[src/rtl/rr_arb_pkg.sv]
// Shared types and helpers for the 4-requester round-robin arbiter.
// rr_pick is the reference pick used to cross-check the rr_pick4 network.
package rr_arb_pkg;

    localparam int N_REQ = 4;
    localparam int IDX_W = $clog2(N_REQ);

    typedef enum logic {
        IDLE  = 1'b0,
        GRANT = 1'b1
    } state_t;

    typedef struct packed {
        logic             found;
        logic [IDX_W-1:0] idx;
    } pick_t;

    // Walk from the lowest-priority offset down so the offset nearest ptr wins.
    function automatic pick_t rr_pick(input logic [N_REQ-1:0] req,
                                      input logic [IDX_W-1:0] ptr);
        pick_t            p;
        logic [IDX_W-1:0] k;
        p = '0;
        for (int i = N_REQ - 1; i >= 0; i--) begin
            k = ptr + IDX_W'(i);
            if (req[k]) begin
                p.found = 1'b1;
                p.idx   = k;
            end
        end
        return p;
    endfunction

endpackage

[src/rtl/rr_pick4.sv]
// Combinational round-robin pick: rotate requests by ptr, find the first
// set bit, then rotate the found position back into an absolute index.
module rr_pick4
    import rr_arb_pkg::*;
(
    input  logic [N_REQ-1:0] req,
    input  logic [IDX_W-1:0] ptr,
    output logic             found,
    output logic [IDX_W-1:0] idx
);

    logic [2*N_REQ-1:0] doubled;
    logic [N_REQ-1:0]   rotated;
    logic [IDX_W-1:0]   pos;

    always_comb begin
        doubled = {req, req};
        rotated = doubled[ptr +: N_REQ];
        pos     = '0;
        for (int i = N_REQ - 1; i >= 0; i--) begin
            if (rotated[i]) begin
                pos = IDX_W'(i);
            end
        end
        found = |rotated;
        idx   = pos + ptr;
    end

endmodule

[src/rtl/rr_req_arbiter4.sv]
// Round-robin arbiter feeding encoder_4to2: registered one-hot grant with a
// hold timeout and a mandatory idle bubble after every release.
module rr_req_arbiter4
    import rr_arb_pkg::*;
#(
    parameter int N        = 4,
    parameter int MAX_HOLD = 8
) (
    input  logic         clk,
    input  logic         rst,
    input  logic [N-1:0] req,
    input  logic         done,
    output logic [N-1:0] grant,
    output logic         en
);

    // A zero-width counter is illegal, so keep one bit when the timeout is off.
    localparam int CNT_W = (MAX_HOLD > 0) ? $clog2(MAX_HOLD + 1) : 1;

    state_t           state_q, state_d;
    logic [N-1:0]     grant_q, grant_d;
    logic             en_q, en_d;
    logic [IDX_W-1:0] ptr_q, ptr_d;
    logic [IDX_W-1:0] idx_q, idx_d;
    logic [CNT_W-1:0] hold_q, hold_d;

    logic             pick_found;
    logic [IDX_W-1:0] pick_idx;
    logic             timeout;
    logic             release_now;

    rr_pick4 u_pick (
        .req   (req),
        .ptr   (ptr_q),
        .found (pick_found),
        .idx   (pick_idx)
    );

    always_comb begin
        state_d     = state_q;
        grant_d     = grant_q;
        ptr_d       = ptr_q;
        idx_d       = idx_q;
        hold_d      = hold_q;
        timeout     = (MAX_HOLD != 0) && (hold_q == CNT_W'(MAX_HOLD));
        release_now = done || !req[idx_q] || timeout;

        case (state_q)
            IDLE: begin
                grant_d = '0;
                if (pick_found) begin
                    grant_d = N'(1) << pick_idx;
                    idx_d   = pick_idx;
                    hold_d  = CNT_W'(1);
                    state_d = GRANT;
                end
            end
            GRANT: begin
                if (release_now) begin
                    grant_d = '0;
                    ptr_d   = idx_q + IDX_W'(1);
                    hold_d  = '0;
                    state_d = IDLE;
                end else if (hold_q != '1) begin
                    hold_d = hold_q + CNT_W'(1);
                end
            end
            default: begin
                grant_d = '0;
                state_d = IDLE;
            end
        endcase

        en_d = |grant_d;
    end

    always_ff @(posedge clk or posedge rst) begin
        if (rst) begin
            state_q <= IDLE;
            grant_q <= '0;
            en_q    <= 1'b0;
            ptr_q   <= '0;
            idx_q   <= '0;
            hold_q  <= '0;
        end else begin
            state_q <= state_d;
            grant_q <= grant_d;
            en_q    <= en_d;
            ptr_q   <= ptr_d;
            idx_q   <= idx_d;
            hold_q  <= hold_d;
        end
    end

    assign grant = grant_q;
    assign en    = en_q;

    pick_t ref_pick;
    assign ref_pick = rr_pick(req, ptr_q);

    a_onehot: assert property (@(posedge clk) disable iff (rst) $onehot0(grant_q));
    a_en_matches: assert property (@(posedge clk) disable iff (rst) en_q == (|grant_q));
    a_no_switch: assert property (@(posedge clk) disable iff (rst)
        (grant_q != '0) |=> (grant_q == '0 || $stable(grant_q)));
    a_pick_ref: assert property (@(posedge clk) disable iff (rst)
        (pick_found == ref_pick.found) && (!pick_found || pick_idx == ref_pick.idx));

endmodule
[config.mk]
export PLATFORM = asap7
export DESIGN_NAME = rr_req_arbiter4
export DESIGN_NICKNAME = d
export VERILOG_FILES = /design/src/rtl/rr_arb_pkg.sv /design/src/rtl/rr_pick4.sv /design/src/rtl/rr_req_arbiter4.sv
export SDC_FILE = /design/constraint.sdc
export NUM_CORES = 1
export LEC_CHECK = 0
export ABC_AREA = 1
export BUFFER_PORTS_ARGS = -buffer_cell BUFx4_ASAP7_75t_R
export CORE_ASPECT_RATIO = 1.75
export CORE_MARGIN = 2
export CORE_UTILIZATION = 50
export CORNER = WC
export CTS_CLUSTER_SIZE = 28
export DETAILED_ROUTE_END_ITERATION = 6
export GPL_TIMING_DRIVEN = 0
export PLACE_DENSITY = 0.71
export SETUP_SLACK_MARGIN = 50.0
export SYNTH_ARGS = -nofsm -noshare
export SYNTH_HDL_FRONTEND = slang
export SYNTH_SLANG_ARGS = --single-unit
[constraint.sdc]
# times in ps, capacitances in fF
create_clock -name clk -period 690 [get_ports clk]
set_input_delay 69 -clock clk [delete_from_list [all_inputs] [get_ports clk]]
set_output_delay 69 -clock clk [all_outputs]
set_load 5 [all_outputs]
[asap7_excerpts/config.mk]
# Excerpt of asap7/config.mk
# A value set with ?= is a default, which the design's own settings replace.
export DONT_USE_CELLS          = *x1p*_ASAP7* *xp*_ASAP7*
export DONT_USE_CELLS          += SDF* ICG*
export MIN_ROUTING_LAYER       ?= M2
export MIN_CLK_ROUTING_LAYER   ?= M4
export MAX_ROUTING_LAYER       ?= M7
[asap7_excerpts/tech.lef]
# Excerpt of asap7/lef/asap7_tech_1x_201209.lef
LAYER M1
  TYPE ROUTING ;
  DIRECTION VERTICAL ;
  PITCH 0.036 ;
  WIDTH 0.018 ;
END M1
LAYER M2
  TYPE ROUTING ;
  DIRECTION HORIZONTAL ;
  WIDTH 0.018 ;
  PITCH 0.045 0.036 ;
END M2
LAYER M3
  TYPE ROUTING ;
  DIRECTION VERTICAL ;
  PITCH 0.036 ;
  WIDTH 0.018 ;
END M3
LAYER M4
  TYPE ROUTING ;
  DIRECTION HORIZONTAL ;
  PITCH 0.048 ;
  WIDTH 0.024 ;
END M4
LAYER M5
  TYPE ROUTING ;
  DIRECTION VERTICAL ;
  PITCH 0.048 ;
  WIDTH 0.024 ;
END M5
LAYER M6
  TYPE ROUTING ;
  DIRECTION HORIZONTAL ;
  PITCH 0.064 ;
  WIDTH 0.032 ;
END M6
LAYER M7
  TYPE ROUTING ;
  DIRECTION VERTICAL ;
  PITCH 0.064 ;
  WIDTH 0.032 ;
  TYPE ROUTING ;
  DIRECTION VERTICAL ;
END M7
# Excerpt of asap7/lef/asap7sc7p5t_28_R_1x_220121a.lef
SITE asap7sc7p5t
  CLASS CORE ;
  SIZE 0.054 BY 0.270 ;
END asap7sc7p5t
[asap7_excerpts/setRC.tcl]
# Excerpt of asap7/setRC.tcl
# Resistance in kohm and capacitance in fF, per um of wire. Final timing uses extracted values instead.
set_layer_rc -layer M2 -resistance 4.62311E-02 -capacitance 1.84542E-01
set_layer_rc -layer M3 -resistance 3.63251E-02 -capacitance 1.53955E-01
set_layer_rc -layer M4 -resistance 2.03083E-02 -capacitance 1.89434E-01
set_layer_rc -layer M5 -resistance 1.93005E-02 -capacitance 1.71593E-01
set_layer_rc -layer M6 -resistance 1.18619E-02 -capacitance 1.76146E-01
set_layer_rc -layer M7 -resistance 1.25311E-02 -capacitance 1.47030E-01
set_wire_rc -signal -resistance 3.23151E-02 -capacitance 1.73323E-01
set_wire_rc -clock -resistance 5.13971E-02 -capacitance 1.44549E-01
[asap7_excerpts/cells.lib]
/* Parts of the Liberty data used for synthesis and timing (excerpt, values as in the source).
   Cells: for some kinds of gate, the type with the most total area after synthesis. It also covers
   part of the worst setup path after layout. Some of that path's arcs have their delay table, in
   full. The other tables are samples, cut to their first index points. All files have the units and
   conditions of the first. Everything else is left out. */
/* asap7/lib/NLDM/asap7sc7p5t_OA_RVT_SS_nldm_211120.lib.gz */
library (asap7sc7p5t_OA_RVT_SS_nldm_211120) {
  delay_model : table_lookup;
  capacitive_load_unit (1,ff);
  leakage_power_unit : "1pW";
  time_unit : "1ps";
  voltage_unit : "1V";
  input_threshold_pct_fall : 50;
  input_threshold_pct_rise : 50;
  nom_temperature : 100;
  nom_voltage : 0.63;
  output_threshold_pct_fall : 50;
  output_threshold_pct_rise : 50;
  slew_lower_threshold_pct_fall : 10;
  slew_lower_threshold_pct_rise : 10;
  slew_upper_threshold_pct_fall : 90;
  slew_upper_threshold_pct_rise : 90;
  operating_conditions (PVT_0P63V_100C) {
    process : 1;
    temperature : 100;
    voltage : 0.63;
  }
  cell (OAI21x1_ASAP7_75t_R) {
    area : 0.11664;
    leakage_power () {
      value : 1909.21;
    }
    pin (Y) {
      direction : output;
      function : "(!A1 * !A2) + (!B)";
    }
    pin (A1) {
      direction : input;
      capacitance : 1.02824;
    }
    pin (A2) {
      direction : input;
      capacitance : 0.874367;
    }
    pin (B) {
      direction : input;
      capacitance : 1.16756;
    }
  }
}
/* asap7/lib/NLDM/asap7sc7p5t_SEQ_RVT_SS_nldm_220123.lib */
library (asap7sc7p5t_SEQ_RVT_SS_nldm_220123) {
  lu_table_template (delay_template_7x7) {
    variable_1 : input_net_transition;
    variable_2 : total_output_net_capacitance;
  }
  power_lut_template (passive_power_template_7x1) {
    variable_1 : input_transition_time;
  }
  cell (DFFASRHQNx1_ASAP7_75t_R) {
    area : 0.37908;
    leakage_power () {
      value : 4004.39;
    }
    pin (QN) {
      direction : output;
      function : "IQN";
      timing () {
        related_pin : "CLK";
        timing_sense : non_unate;
        timing_type : rising_edge;
        cell_fall (delay_template_7x7) {
          index_1 ("5, 10, 20, 40, 80, 160, 320");
          index_2 ("0.72, 1.44, 2.88, 5.76, 11.52, 23.04, 46.08");
          values ( \
            "80.3453, 89.6984, 103.894, 124.444, 157.11, 215.258, 327.35", \
            "82.1774, 91.5516, 105.75, 126.286, 158.988, 217.08, 329.112", \
            "85.879, 95.2297, 109.433, 129.978, 162.66, 220.817, 332.963", \
            "92.7843, 102.134, 116.347, 136.878, 169.595, 227.733, 339.94", \
            "103.8, 113.186, 127.4, 147.952, 180.674, 238.76, 350.848", \
            "119.48, 128.851, 143.06, 163.615, 196.357, 254.443, 366.515", \
            "141.763, 151.05, 165.217, 185.76, 218.484, 276.574, 388.898" \
          );
        }
      }
    }
    pin (CLK) {
      direction : input;
      capacitance : 0.433982;
      internal_power () {
        when : "(!D * !RESETN * !SETN * !QN)";
        rise_power (passive_power_template_7x1) {
          index_1 ("5, 10, 20");
          values ( \
            "0.212268, 0.210696, 0.208206" \
          );
        }
      }
    }
    pin (D) {
      direction : input;
      capacitance : 0.527811;
    }
    pin (RESETN) {
      direction : input;
      capacitance : 0.704025;
    }
    pin (SETN) {
      direction : input;
      capacitance : 1.02641;
    }
    ff (IQN,IQNN) {
      clear : "!SETN";
      clocked_on : "CLK";
      next_state : "!D";
      preset : "!RESETN";
    }
  }
}
/* asap7/lib/NLDM/asap7sc7p5t_SIMPLE_RVT_SS_nldm_211120.lib.gz */
library (asap7sc7p5t_SIMPLE_RVT_SS_nldm_211120) {
  lu_table_template (delay_template_7x7_x1) {
    variable_1 : input_net_transition;
    variable_2 : total_output_net_capacitance;
  }
  power_lut_template (power_template_7x7_x1) {
    variable_1 : input_transition_time;
    variable_2 : total_output_net_capacitance;
  }
  cell (NAND2x1_ASAP7_75t_R) {
    area : 0.08748;
    leakage_power () {
      value : 1019.9;
    }
    pin (Y) {
      direction : output;
      function : "(!A) + (!B)";
      internal_power () {
        related_pin : "B";
        rise_power (power_template_7x7_x1) {
          index_1 ("5, 10, 20");
          index_2 ("0.72, 1.44");
          values ( \
            "0.154834, 0.159677", \
            "0.148475, 0.154539", \
            "0.143537, 0.146808" \
          );
        }
      }
    }
    pin (A) {
      direction : input;
      capacitance : 0.924899;
    }
    pin (B) {
      direction : input;
      capacitance : 0.924444;
    }
  }
  cell (NOR2x1_ASAP7_75t_R) {
    area : 0.08748;
    pin (Y) {
      direction : output;
      function : "(!A * !B)";
      timing () {
        related_pin : "B";
        timing_sense : negative_unate;
        timing_type : combinational;
        cell_fall (delay_template_7x7_x1) {
          index_1 ("5, 10, 20, 40, 80, 160, 320");
          index_2 ("0.72, 1.44, 2.88, 5.76, 11.52, 23.04, 46.08");
          values ( \
            "10.1934, 13.9223, 20.9734, 34.9962, 62.8774, 118.555, 229.875", \
            "11.8605, 15.5936, 22.746, 36.7519, 64.6009, 120.45, 231.687", \
            "15.4593, 19.281, 26.4083, 40.5106, 68.3756, 124.102, 235.211", \
            "20.5977, 25.8017, 33.9297, 48.0459, 75.9674, 131.651, 242.712", \
            "27.8939, 35.2207, 46.3748, 63.4005, 91.3216, 146.939, 257.706", \
            "38.4387, 48.4326, 64.1508, 87.6635, 122.453, 178.686, 287.481", \
            "53.7454, 67.3051, 89.0294, 120.683, 169.392, 239.551, 352.34" \
          );
        }
      }
    }
    pin (A) {
      direction : input;
      capacitance : 0.940205;
    }
    pin (B) {
      direction : input;
      capacitance : 0.955654;
    }
  }
}
# Word-level counts from Yosys, hierarchy flattened
# Index checks and enable logic that the tools add are counted.
[totals]
regBits = 14
out_inout_bits = 5
word_cells = 41
[classes]
add_sub_neg = 3
n_lt_le_gt_ge = 1
eq_ne = 4
shift = 2
mux = 16
bitwise = 1
n_reduce_logical = 8
[ops]
columns = ["op", "n"]
rows = [
  ["2-to-1 mux 4 bit", 5],
  ["case mux 4 bit (2 select lines)", 2],
  ["2-to-1 mux 2 bit", 4],
  ["OR reduction 4 bit", 2],
  ["indexed part select 8 x 3 -> 4 bit", 1],
  ["AND reduction 2 bit", 3],
  ["adder 4 x 1 -> 4 bit, second input constant", 1],
  ["equality test 4 bit, second input constant", 1],
  ["!= test 4 bit, second input constant", 1],
  ["<< shifter 1 x 2 -> 4 bit, first input constant", 1],
  ["< comparator 2 x 3 -> 1 bit, second input constant", 1],
  ["2-to-1 mux 1 bit", 3],
  ["!= test 3 x 1 -> 1 bit, second input constant", 1],
  ["adder 2 x 1 -> 2 bit, second input constant", 1],
  ["adder 2 bit", 1],
  ["binary-select mux 1 bit (select 2 bit)", 1],
  ["logical OR 1 bit", 2],
  ["!= test 2 bit, second input constant", 1],
  ["case mux 1 bit (2 select lines)", 1],
  ["logical NOT 1 bit", 1],
  ["inverter 1 bit", 1],
]

# Depth between registers and ports, before layout
[depth]
depth_word = 10
mapped_depth = 11
mapped_depth_nobuf = 11

# Cells and area by module
# From an unflattened synthesis, not the netlist that was laid out.
[hier_totals]
cells_unflattened = 149
hier_area_um2 = 18.487
[modules_own_cells]
columns = ["module", "instances", "cells_per_inst", "area_each_um2"]
rows = [
  ["rr_req_arbiter4", 1, 85, 11.679],
  ["rr_pick4", 1, 64, 6.809],
]

# Worst setup path after synthesis
# No wires, ideal clock.
[synth_timing]
kind = "register to register"
start = "reg ptr_q[0]"
end = "reg en_q, in the netlist en"
setup_ps = 36.1
t_arrival_ps = 458.1
path_slack_ps = 195.8
stages_incl_launch_ff = 12
n_path_buf = 0
cell_sequence = "DFFASRHQNx1 NAND2x1 INVx1 OAI21x1 NAND2x2 AOI21x1 NOR3x1 INVx2 XOR2x2 OAI21x1 NOR2x1 NAND2x1"
[synth_via]
elab_chain_len = 10
word_cells_on_any_way = 11
cone_classes = "add/sub (1); shift (2); mux (6); reduce/logical (2)"
[synth_rtl]
columns = ["item", "line", "source"]
rows = [
  ["from (decl)", "rr_req_arbiter4.sv:23", "logic [IDX_W-1:0] ptr_q, ptr_d;"],
  ["from (signal assigned)", "rr_req_arbiter4.sv:89", "ptr_q <= ptr_d;"],
  ["indexed part select 8 x 3 -> 4 bit", "rr_pick4.sv:18", "rotated = doubled[ptr +: N_REQ];"],
  ["2-to-1 mux 2 bit (4 in series)", "rr_pick4.sv:21", "if (rotated[i]) begin"],
  ["adder 2 bit", "rr_pick4.sv:26", "idx = pos + ptr;"],
  ["<< shifter 1 x 2 -> 4 bit", "rr_req_arbiter4.sv:52", "grant_d = N'(1) << pick_idx;"],
  ["2-to-1 mux 4 bit (*)", "rr_req_arbiter4.sv:51", "if (pick_found) begin"],
  ["case mux 4 bit (2 select lines) (*)", "rr_req_arbiter4.sv:48", "case (state_q)"],
  ["via grant_d[0]", "rr_req_arbiter4.sv:21", "logic [N-1:0] grant_q, grant_d;"],
  ["OR reduction 4 bit (*)", "rr_req_arbiter4.sv:74", "en_d = |grant_d;"],
  ["via en_d", "rr_req_arbiter4.sv:22", "logic en_q, en_d;"],
  ["to (signal assigned)", "rr_req_arbiter4.sv:88", "en_q <= en_d;"],
  ["to (decl)", "rr_req_arbiter4.sv:22", ""],
]
# The timed path passes the listed nets; every way through them passes the cells marked *.
# A chain may end at the register's enable or synchronous reset.

# Final worst setup path
# Same ends and word-level chain as after synthesis.

# Use of the excerpt's cells after synthesis
[synth_cells_by_type]
columns = ["cell", "n", "total_area_um2"]
rows = [
  ["DFFASRHQNx1", 14, 5.307],
  ["NAND2x1", 18, 1.575],
  ["OAI21x1", 13, 1.516],
  ["NOR2x1", 12, 1.050],
  ["types not in the excerpt (19)", 79, 7.713],
  ["total", 136, 17.161],
]

# Slew, load and delay along the final worst setup path
# Extracted parasitics: loads include the wires, and delays are computed at the effective capacitance, not at the whole load.
[layout_launch]
kind = "register to register"
launch_clock_arrival_ps = 60.9
[layout_path_arcs]
columns = ["cell", "arc", "edges", "wire_delay_in_ps", "input_transition_ps", "load_fF", "arc_delay_ps", "out_arrival_ps"]
rows = [
  ["DFFASRHQNx1", "CLK->QN", "rise->fall", 0.0, 37.0, 6.15, 137.6, 198.5],
  ["NAND2x1", "A->Y", "fall->rise", 1.1, 93.1, 3.47, 63.7, 263.3],
  ["INVx1", "A->Y", "rise->fall", 0.4, 75.8, 2.04, 36.0, 299.8],
  ["OAI21x1", "A2->Y", "fall->rise", 0.1, 39.6, 1.97, 31.6, 331.6],
  ["NAND2x2", "B->Y", "rise->fall", 0.1, 42.7, 3.23, 24.2, 355.9],
  ["AOI21x1", "B->Y", "fall->rise", 0.3, 27.3, 2.28, 31.9, 388.0],
  ["NOR3x1", "A->Y", "rise->fall", 0.2, 45.0, 3.12, 38.4, 426.7],
  ["INVx2", "A->Y", "fall->rise", 0.2, 49.7, 2.17, 24.4, 451.2],
  ["XOR2x2", "B->Y", "rise->fall", 0.1, 29.1, 1.63, 45.9, 497.2],
  ["OAI21x1", "A2->Y", "fall->rise", 0.1, 19.6, 1.59, 24.4, 521.7],
  ["NOR2x1", "B->Y", "rise->fall", 0.1, 39.5, 1.05, 22.8, 544.6],
  ["NAND2x1", "B->Y", "fall->rise", 0.1, 23.3, 0.61, 17.7, 562.4],
]
[layout_capture]
t_arrival_ps = 562.5
required_time_ps = 724.4
path_slack_ps = 161.9

==> out/metrics.cfg <==
[status]
outcome=complete, no violations

[synth]
ys_async_sr_fraction_pct=100
syn_avg_cell_area_um2=0.126
yosysUniqueCellTypes=23
synth_cells=136
seq_area_frac_synth_pct=30.9
synth_warnings=1
synth_area_um2=17.2
ys_ff_latch=14
synth_top_flop_cell=DFFASRHQNx1

[global_route]
grt_pass1_vias=1188
grt_max_degree=15
grt_usage_pct=3.83
overflow=0
grt_pass1_wl_um=498

[place]
globalplace.congestion=0.547
place_inst=216
portBuffers=11
placed_cell_area_um2=20.5
dp_hpwl_um=253
dp_worst_setup_slack_ps=167

[setup_path]
worstSetupStartpointType=flop
cp.required_ps=724
worst-setup-path-type=flop to flop
end_kind=flop
cp-startpoint=ptr_q[0]
crit_fanout=5
timing.rr.start=ptr_q[0]
cp.arrival_ps=562

[power]
power_frac_comb_pct=71.6
switchingPower_mw=0.0800
netSwitchingFraction_pct=47.5
seqPwrFrac_pct=20.7
powerDensity_nw_per_um2=8060
internal_power_mw=0.0881
peakVddDrop_mv=2.20
p_total_mw=0.168
leakage_nw=196
pwr-share-clk_pct=7.7

[floorplanning]
fp.dieH_um=11.7
start_util_pct=51.9
fp.dieW_um=8.43
placeableCoreArea_um2=33.1
num_rows=28
pin_count=12
die_area_um2=99.0

[cells_and_area]
antennaDiodeCount=0
nets=172
fin_cells=220
layout_common_cells=INVx1 (21), NAND2x1 (18), DFFASRHQNx1 (14), TIEHIx1 (14), OAI21x1 (13)
final_area_um2=20.9
drive_gt1_share_pct=25.0
final_common_cell=INVx1
area_growth_pct=21.7

[clock_network]
clock-sinks=14
hold_buffers=0
clock_latency_ps=61
post-cts-setup-buffer-count=0
cts_root_buf=BUFx2
cts_buffers=3
ctsLongestPathBuffers=2
cts_tree=done
h-tree-depth=1
path_clk_slew_ps=38
cts_resized=0

[routing]
wl_per_cell_um=1.28
postRouteAntennaNets=0
viasPerCell=5.19
drt-total-wl_um=282
drc=0
vias=1141
drt_iter0_markers=14
drt_first_pass_iters=4

[timing]
fin_skew_ps=4.60
grt_setup_unrepaired=false
finalSetupViolCount=0
slew_headroom_pct=45.4
period_share_pct=76.5
hold_viol=0
worst_slew_pin_slew_ps=175
slew_viol_final=0
fmaxAchievable_mhz=1890
finalSetupTns_ps=0
fin_crit_ps=528
worst_slack_ps=162

[job]
cap_violations=0

[min_path]
hold_path.class=primary input to asynchronous set/reset pin

-- cells in the mapped netlist (2+ instances only) --
library cell	n	area share [%]
NOR2x2	2	1.7
NAND2x1	18	9.2
INVx2	2	0.68
AO21x1	12	6.1
NAND2x2	4	3.4
AND2x2	4	2.0
OA21x2	3	1.8
DFFASRHQNx1	14	31
AOI21x1	10	6.8
AND2x4	3	2.5
NAND3x1	2	1.9
AND3x1	4	2.0
XOR2x2	5	4.7
NOR2x1	12	6.1
OAI21x1	13	8.8
INVx1	21	5.4
-- metal layers --
layer,up-vias,GRT usage [%],wire [um]
M6,0,0,0
M4,20,0.677,14
M1,471,-,-
M7,-,0,0
M3,44,9.33,168
M5,0,2.02,15
M2,606,6.20,84
-- path summary, 6_finish.rpt --
| path | to | slack [ps] | cells after the start |
|---|---|---|---|
| min in group clk | hold_q[1] | 73 | 4 |
| max | en | 162 | 11 |
| min reg2reg | grant[0] | 107 | 3 |
| max reg2reg | en | 162 | 11 |
| min | grant[2] | 55 | 2 |
| max in group asynchronous | ptr_q[0] | 594 | 2 |
-- critical path, stage by stage (launching register included) --
cell	delay [ps]
DFFASRHQNx1	138
NAND2x1	64
INVx1	36
OAI21x1	32
NAND2x2	24
AOI21x1	32
NOR3x1	38
INVx2	24
XOR2x2	46
OAI21x1	24
NOR2x1	23
NAND2x1	18
-- cell type report --
type	instances	area, um2
fillers	192	12.2
multi-input cells	95	10.2
flip-flops and latches	14	5.31
well taps	56	1.63
repair buffers	11	1.12
inverters	24	1.12
tie cells	14	0.612
plain buffers	2	0.496
clock buffers	4	0.394
-- sequential cells by signal (all words and copies together) (netlist names) --
name,cells
en,1
grant,4
hold_q,4
idx_q,2
ptr_q,2
state_q,1
-- power by group through the flow --
stage / registers [mW] / clock network, mW / logic (mW)
6_report: 0.0348 / 0.0130 / 0.120
5_1_grt: 0.0355 / 0.0139 / 0.127
4_1_cts: 0.0349 / 0.0133 / 0.121
3_5_place_dp: 0.0353 / 0 / 0.121
3_3_place_gp: 0.0351 / 0 / 0.119
2_1_floorplan: 0.0342 / 0 / 0.108
-- cells by family after synthesis --
family	count (synthesis)	share of synthesized area, %
compound gates	39	24.3
xor+xnor	5	4.67
buf+inv	26	9.43
flops	14	30.9
simple gates	51	30.4
other cells	1	0.255
-- per-stage QoR --
| stage | util, % | hold slack, ps |
|---|---|---|
| final | 63.1 | 54.9 |
| after global routing | 63.1 | 58.3 |
| after CTS | 63.1 | 56.5 |
| after detailed placement | 61.9 | 108 |
| after global placement | 61.9 | 108 |
| after floorplan | - | 85.7 |
Note: power is estimated with default switching activity, not from simulation.
